### config.mk
export PLATFORM = ihp-sg13g2
export DESIGN_NAME = innings_scorekeeper
export DESIGN_NICKNAME = d
export VERILOG_FILES = /design/src/rtl/innings_scorekeeper.sv
export SDC_FILE = /design/constraint.sdc
export NUM_CORES = 1
export LEC_CHECK = 0
export BUFFER_PORTS_ARGS = -buffer_cell sg13g2_buf_2
export CAP_MARGIN = 20
export CORE_UTILIZATION = 31
export CTS_CLUSTER_SIZE = 7
export DETAILED_ROUTE_END_ITERATION = 16
export MAX_ROUTING_LAYER = Metal4
export PLACE_DENSITY = 0.62
export SETUP_SLACK_MARGIN = 0.4
export SLEW_MARGIN = 20
export SYNTH_ARGS = -nofsm -noshare
export SYNTH_HDL_FRONTEND = slang
export SYNTH_SLANG_ARGS = --single-unit
### constraint.sdc
create_clock -name clk_fpga -period 2.6 [get_ports clk_fpga]
set_input_delay 0.39 -clock clk_fpga [delete_from_list [all_inputs] [get_ports clk_fpga]]
set_output_delay 0.39 -clock clk_fpga [all_outputs]
set_load 0.02 [all_outputs]
### src/rtl/innings_scorekeeper.sv
// innings_scorekeeper: accumulates per-ball outcomes into per-team score words,
// ball counts and the live innings view, and sequences INN1 -> BREAK -> INN2 -> DONE
// from the comparator's inning_over / game_over handshake.
module innings_scorekeeper #(
  parameter int         MAX_BALLS   = 120,
  parameter int         MAX_WICKETS = 10,
  parameter logic [2:0] WICKET_CODE = 3'd7
) (
  input  logic        clk_fpga,
  input  logic        reset,
  input  logic        ball_valid,
  input  logic [2:0]  outcome,
  input  logic        start_inning,
  input  logic        inning_over,
  input  logic        game_over,
  output logic [11:0] team1Data,
  output logic [11:0] team2Data,
  output logic [6:0]  team1Balls,
  output logic [6:0]  team2Balls,
  output logic [3:0]  binaryWickets,
  output logic [15:0] balls,
  output logic        batting_team,
  output logic [1:0]  phase,
  output logic        ball_ack
);

  typedef enum logic [1:0] {INN1 = 2'b00, BRK = 2'b01, INN2 = 2'b10, DONE = 2'b11} phase_t;

  localparam logic [6:0] MAXB = 7'(MAX_BALLS);
  localparam logic [3:0] MAXW = 4'(MAX_WICKETS);

  phase_t     state_q, state_d;
  logic       bat_q, bat_d;
  logic       ack_q, ack_d;
  logic [7:0] t1_runs_q, t1_runs_d, t2_runs_q, t2_runs_d;
  logic [3:0] t1_wkts_q, t1_wkts_d, t2_wkts_q, t2_wkts_d;
  logic [6:0] t1_balls_q, t1_balls_d, t2_balls_q, t2_balls_d;

  logic [7:0] cur_runs;
  logic [3:0] cur_wkts;
  logic [6:0] cur_balls;
  logic [8:0] run_sum;
  logic [7:0] run_sat;
  logic       in_play;
  logic       accept;

  // Batting team's live counters, saturating run update and the ball-accept guard.
  always_comb begin
    cur_runs  = bat_q ? t2_runs_q  : t1_runs_q;
    cur_wkts  = bat_q ? t2_wkts_q  : t1_wkts_q;
    cur_balls = bat_q ? t2_balls_q : t1_balls_q;
    run_sum   = {1'b0, cur_runs} + {6'b0, outcome};
    run_sat   = run_sum[8] ? 8'hFF : run_sum[7:0];
    in_play   = (state_q == INN1) || (state_q == INN2);
    accept    = ball_valid && in_play && !inning_over && !game_over &&
                (cur_wkts < MAXW) && (cur_balls < MAXB);
  end

  // Phase sequencing; game_over overrides every other transition.
  always_comb begin
    state_d = state_q;
    bat_d   = bat_q;
    if (game_over) begin
      state_d = DONE;
    end else begin
      case (state_q)
        INN1: if (inning_over) state_d = BRK;
        BRK:  if (start_inning) begin
                state_d = INN2;
                bat_d   = 1'b1;
              end
        INN2: if (inning_over) state_d = DONE;
        default: state_d = DONE;
      endcase
    end
  end

  // Counter next-state: only the batting team's counters move, and only on accept.
  always_comb begin
    t1_runs_d  = t1_runs_q;
    t1_wkts_d  = t1_wkts_q;
    t1_balls_d = t1_balls_q;
    t2_runs_d  = t2_runs_q;
    t2_wkts_d  = t2_wkts_q;
    t2_balls_d = t2_balls_q;
    ack_d      = accept;
    if (accept) begin
      if (bat_q) begin
        t2_balls_d = t2_balls_q + 7'd1;
        if (outcome == WICKET_CODE) t2_wkts_d = t2_wkts_q + 4'd1;
        else                        t2_runs_d = run_sat;
      end else begin
        t1_balls_d = t1_balls_q + 7'd1;
        if (outcome == WICKET_CODE) t1_wkts_d = t1_wkts_q + 4'd1;
        else                        t1_runs_d = run_sat;
      end
    end
  end

  // State and counter registers with synchronous clear.
  always_ff @(posedge clk_fpga) begin
    if (reset) begin
      state_q    <= INN1;
      bat_q      <= 1'b0;
      ack_q      <= 1'b0;
      t1_runs_q  <= '0;
      t1_wkts_q  <= '0;
      t1_balls_q <= '0;
      t2_runs_q  <= '0;
      t2_wkts_q  <= '0;
      t2_balls_q <= '0;
    end else begin
      state_q    <= state_d;
      bat_q      <= bat_d;
      ack_q      <= ack_d;
      t1_runs_q  <= t1_runs_d;
      t1_wkts_q  <= t1_wkts_d;
      t1_balls_q <= t1_balls_d;
      t2_runs_q  <= t2_runs_d;
      t2_wkts_q  <= t2_wkts_d;
      t2_balls_q <= t2_balls_d;
    end
  end

  // Output view; the live innings counters read zero during the break.
  always_comb begin
    team1Data     = {t1_runs_q, t1_wkts_q};
    team2Data     = {t2_runs_q, t2_wkts_q};
    team1Balls    = t1_balls_q;
    team2Balls    = t2_balls_q;
    batting_team  = bat_q;
    phase         = state_q;
    ball_ack      = ack_q;
    binaryWickets = (state_q == BRK) ? 4'd0 : cur_wkts;
    balls         = (state_q == BRK) ? 16'd0 : {9'b0, cur_balls};
  end

endmodule

==> flow_summary.toml <==
[sta]
fin_crit_ns = 1.93
finalSetupViolCount = 0
drv_fanout = 0
fmax_ghz = 0.517
tns_ns = 0
worst_pin_slew_ns = 0.463
finalMaxSlewViolations = 0
hold_ws_ns = 0.333
rsz0062_at_grt = "no"
clock_skew_ns = 0.0106
period_share_pct = 74.4
hold_viol_final = 0
relSlewSlack_pct = 81.5

[floorplan]
chipHeight_um = 157
start_util_pct = 32.5
fp.dieW_um = 157
core_um2 = 14200
nWellTaps = 0
dieArea_um2 = 24700
core.rowCount = 31
ios = 71

[worst_setup_path]
startpoint_type = "flip-flop"
path_class = "reg2reg"
crit_chain = "buf_1, buf_1, mux2_1, a22oi_1, a221oi_1, buf_1, a221oi_1, o21ai_1"
worstPathArrival_ns = 2.04
cpPeakStageDelay_ns = 0.28
cpMaxStageDelayCell = "a221oi_1"
endpoint_kind = "flip-flop"
required_ns = 2.70
worstPathMaxFanout = 8
crit_top_cell = "buf_1"

[clock_tree]
cts_resized = 0
cts_tree = "built"
clk_latency_ns = 0.24
cts_root_buffer = "buf_4"
holdBufCountCts = 0
clockBufferDepth = 2
htreeDepth = 3
cts_buffers = 9
cts.clk_slew.worst_paths_ns = 0.05
clkSinkCount = 42
post_cts.repair.setup_buffers = 0

[finish]
final_cell_area_um2 = 5620
final_common_cell = "buf_2"
drive_gt1_share_pct = 16.8
nNetsFinal = 434
diodes = 0
finalNonFillerCells = 429
regArea_um2 = 2060
area_delta_synth_final_pct = 21.5
fin_util_pct = 39.5
fillers = 968
layout_common_cells = "61 x buf_2, 42 x dfrbpq_1, 42 x tiehi"
multiInputGateArea_um2 = 2310

[placement]
dp_cells = 414
port_buffers = 61
hpwl_um = 8520
gp_congestion = 0.732
placed_area_um2 = 5450

[power_and_ir_drop]
p_switching_mw = 0.220
vdd_drop_max_uv = 1890
combPwrFrac_pct = 6.4
p_leak_nw = 545
pwr-share-seq_pct = 70.4
p_sw_share_pct = 17.4
powerDensity_nw_per_um2 = 224
p_int_mw = 1.04
p_clk_share_pct = 23.3

[logic_synthesis]
ys.warnings.count = 1
netlist_instances = 311
seq_area_frac_synth_pct = 44.5
ys_ff_latch = 42
synth_cell_types = 30
syn_avg_cell_area_um2 = 14.9
netlist_area_um2 = 4620

[global_routing]
grt_start_max_net_pins = 9
grt-ovfl-total = 0
antenna_found_initial = 0
grt_pass1_wl_um = 16400
grt_pass1_vias = 2509
track_usage_pct = 8.20

[route]
drt-initial-drc-count = 101
ant_nets = 0
dr.pass1.iters = 4
drt-wirelength-per-cell_um = 24.6
remaining_drc_errors = 0
routed_wl_um = 10600
vias_per_cell = 5.51
vias = 2364

[status]
run_status = "finished, final reports clean"

[flow_run]
cap_violations = 0

[min_path]
hp-class = "reg2reg"
-- area by class of cell --
class | instances | area share, %
Sequential cell | 42 | 36.6
Tie cell | 51 | 6.59
Clock buffer | 9 | 2.33
Inverter | 9 | 0.872
Timing Repair Buffer | 77 | 11.9
Clock inverter | 6 | 0.581
Multi-Input combinational cell | 235 | 41.1
-- cells in the mapped netlist --
| cell type | instances | area (um^2) |
|---|---|---|
| dfrbpq_1 | 42 | 2060 |
| nand2_1 | 33 | 240 |
| a21oi_1 | 31 | 281 |
| nand3_1 | 26 | 236 |
| nor2_1 | 25 | 181 |
| o21ai_1 | 22 | 200 |
| buf_1 | 19 | 138 |
| nand4_1 | 14 | 152 |
| xor2_1 | 14 | 203 |
| nor3_1 | 11 | 99.8 |
| inv_1 | 9 | 49.0 |
| and2_1 | 8 | 72.6 |
| nor2b_1 | 6 | 54.4 |
| or2_1 | 6 | 54.4 |
| xnor2_1 | 6 | 87.1 |
| a221oi_1 | 5 | 72.6 |
| and3_1 | 5 | 63.5 |
| mux2_1 | 5 | 90.7 |
| nand2b_1 | 5 | 45.4 |
| a21o_1 | 4 | 50.8 |
| a22oi_1 | 3 | 32.5 |
| and4_1 | 3 | 43.5 |
| buf_2 | 2 | 18.1 |
| buf_4 | 1 | 14.5 |
| buf_8 | 1 | 23.6 |
| mux2_2 | 1 | 20.0 |
| nor3_2 | 1 | 16.3 |
| nor4_1 | 1 | 10.9 |
| tiehi | 1 | 7.26 |
| tielo | 1 | 7.26 |
-- metrics by stage --
step | worst slack [ns] | power, mW
after CTS | 0.672 | 1.27
after global placement | 0.814 | 0.975
after global routing | 0.512 | 1.31
after floorplan | 1.24 | 0.953
final | 0.665 | 1.26
after detailed placement | 0.700 | 0.977
-- path summary, 6_finish.rpt --
kind	start	end	slack, ns	cells after the start
worst max-delay path	batting_team	t1_runs_q[6]	0.67	8
worst min-delay path	t1_wkts_q[3]	t1_wkts_q[3]	0.33	2
worst max register to register	batting_team	t1_runs_q[6]	0.67	8
worst min register to register	t1_wkts_q[3]	t1_wkts_q[3]	0.33	2
-- cells by family (layout without fill, tap and decap cells) --
| logic type | Yosys count | after routing | synth area share, % |
|---|---|---|---|
| multiplexers | 6 | 6 | 2.39 |
| other | 2 | 51 | 0.314 |
| XOR/XNOR | 20 | 20 | 6.28 |
| flip-flops | 42 | 42 | 44.5 |
| AND/OR/NAND/NOR | 144 | 144 | 27.5 |
| buffers and inverters | 32 | 101 | 5.26 |
| AO/OA/AOI/OAI | 65 | 65 | 13.8 |
-- sequential cells by signal (all words and copies together), names as in the netlist --
signal and cells:
t1_runs_q 8, t2_runs_q 8, team1Balls 7, team2Balls 7, t1_wkts_q 4, t2_wkts_q 4, phase 2, ball_ack 1
batting_team 1
-- power groups by stage --
| stage | clock network (mW) | registers, mW | logic [mW] |
|---|---|---|---|
| 2_1_floorplan | 0 | 0.900 | 0.0534 |
| 3_3_place_gp | 0 | 0.897 | 0.0775 |
| 3_5_place_dp | 0 | 0.898 | 0.0790 |
| 4_1_cts | 0.306 | 0.885 | 0.0793 |
| 5_1_grt | 0.333 | 0.885 | 0.0901 |
| 6_report | 0.293 | 0.886 | 0.0803 |
-- critical path, delay by kind of cell (launching register included) --
family	cells	cell delay [ns]
buf+inv	3	0.51
compound gates	4	0.82
mux	1	0.21
flops	1	0.25
-- layer usage --
metal	vias to the layer above	wire length (um)	share of wire (%)	global-route usage, %
Metal5	-	0	0	-
Metal2	1019	5400	51	14.0
Metal4	0	357	3.4	0.0739
Metal3	57	4810	45	10.0
Metal1	1288	-	-	-
Note: power is estimated with default switching activity, not from simulation.
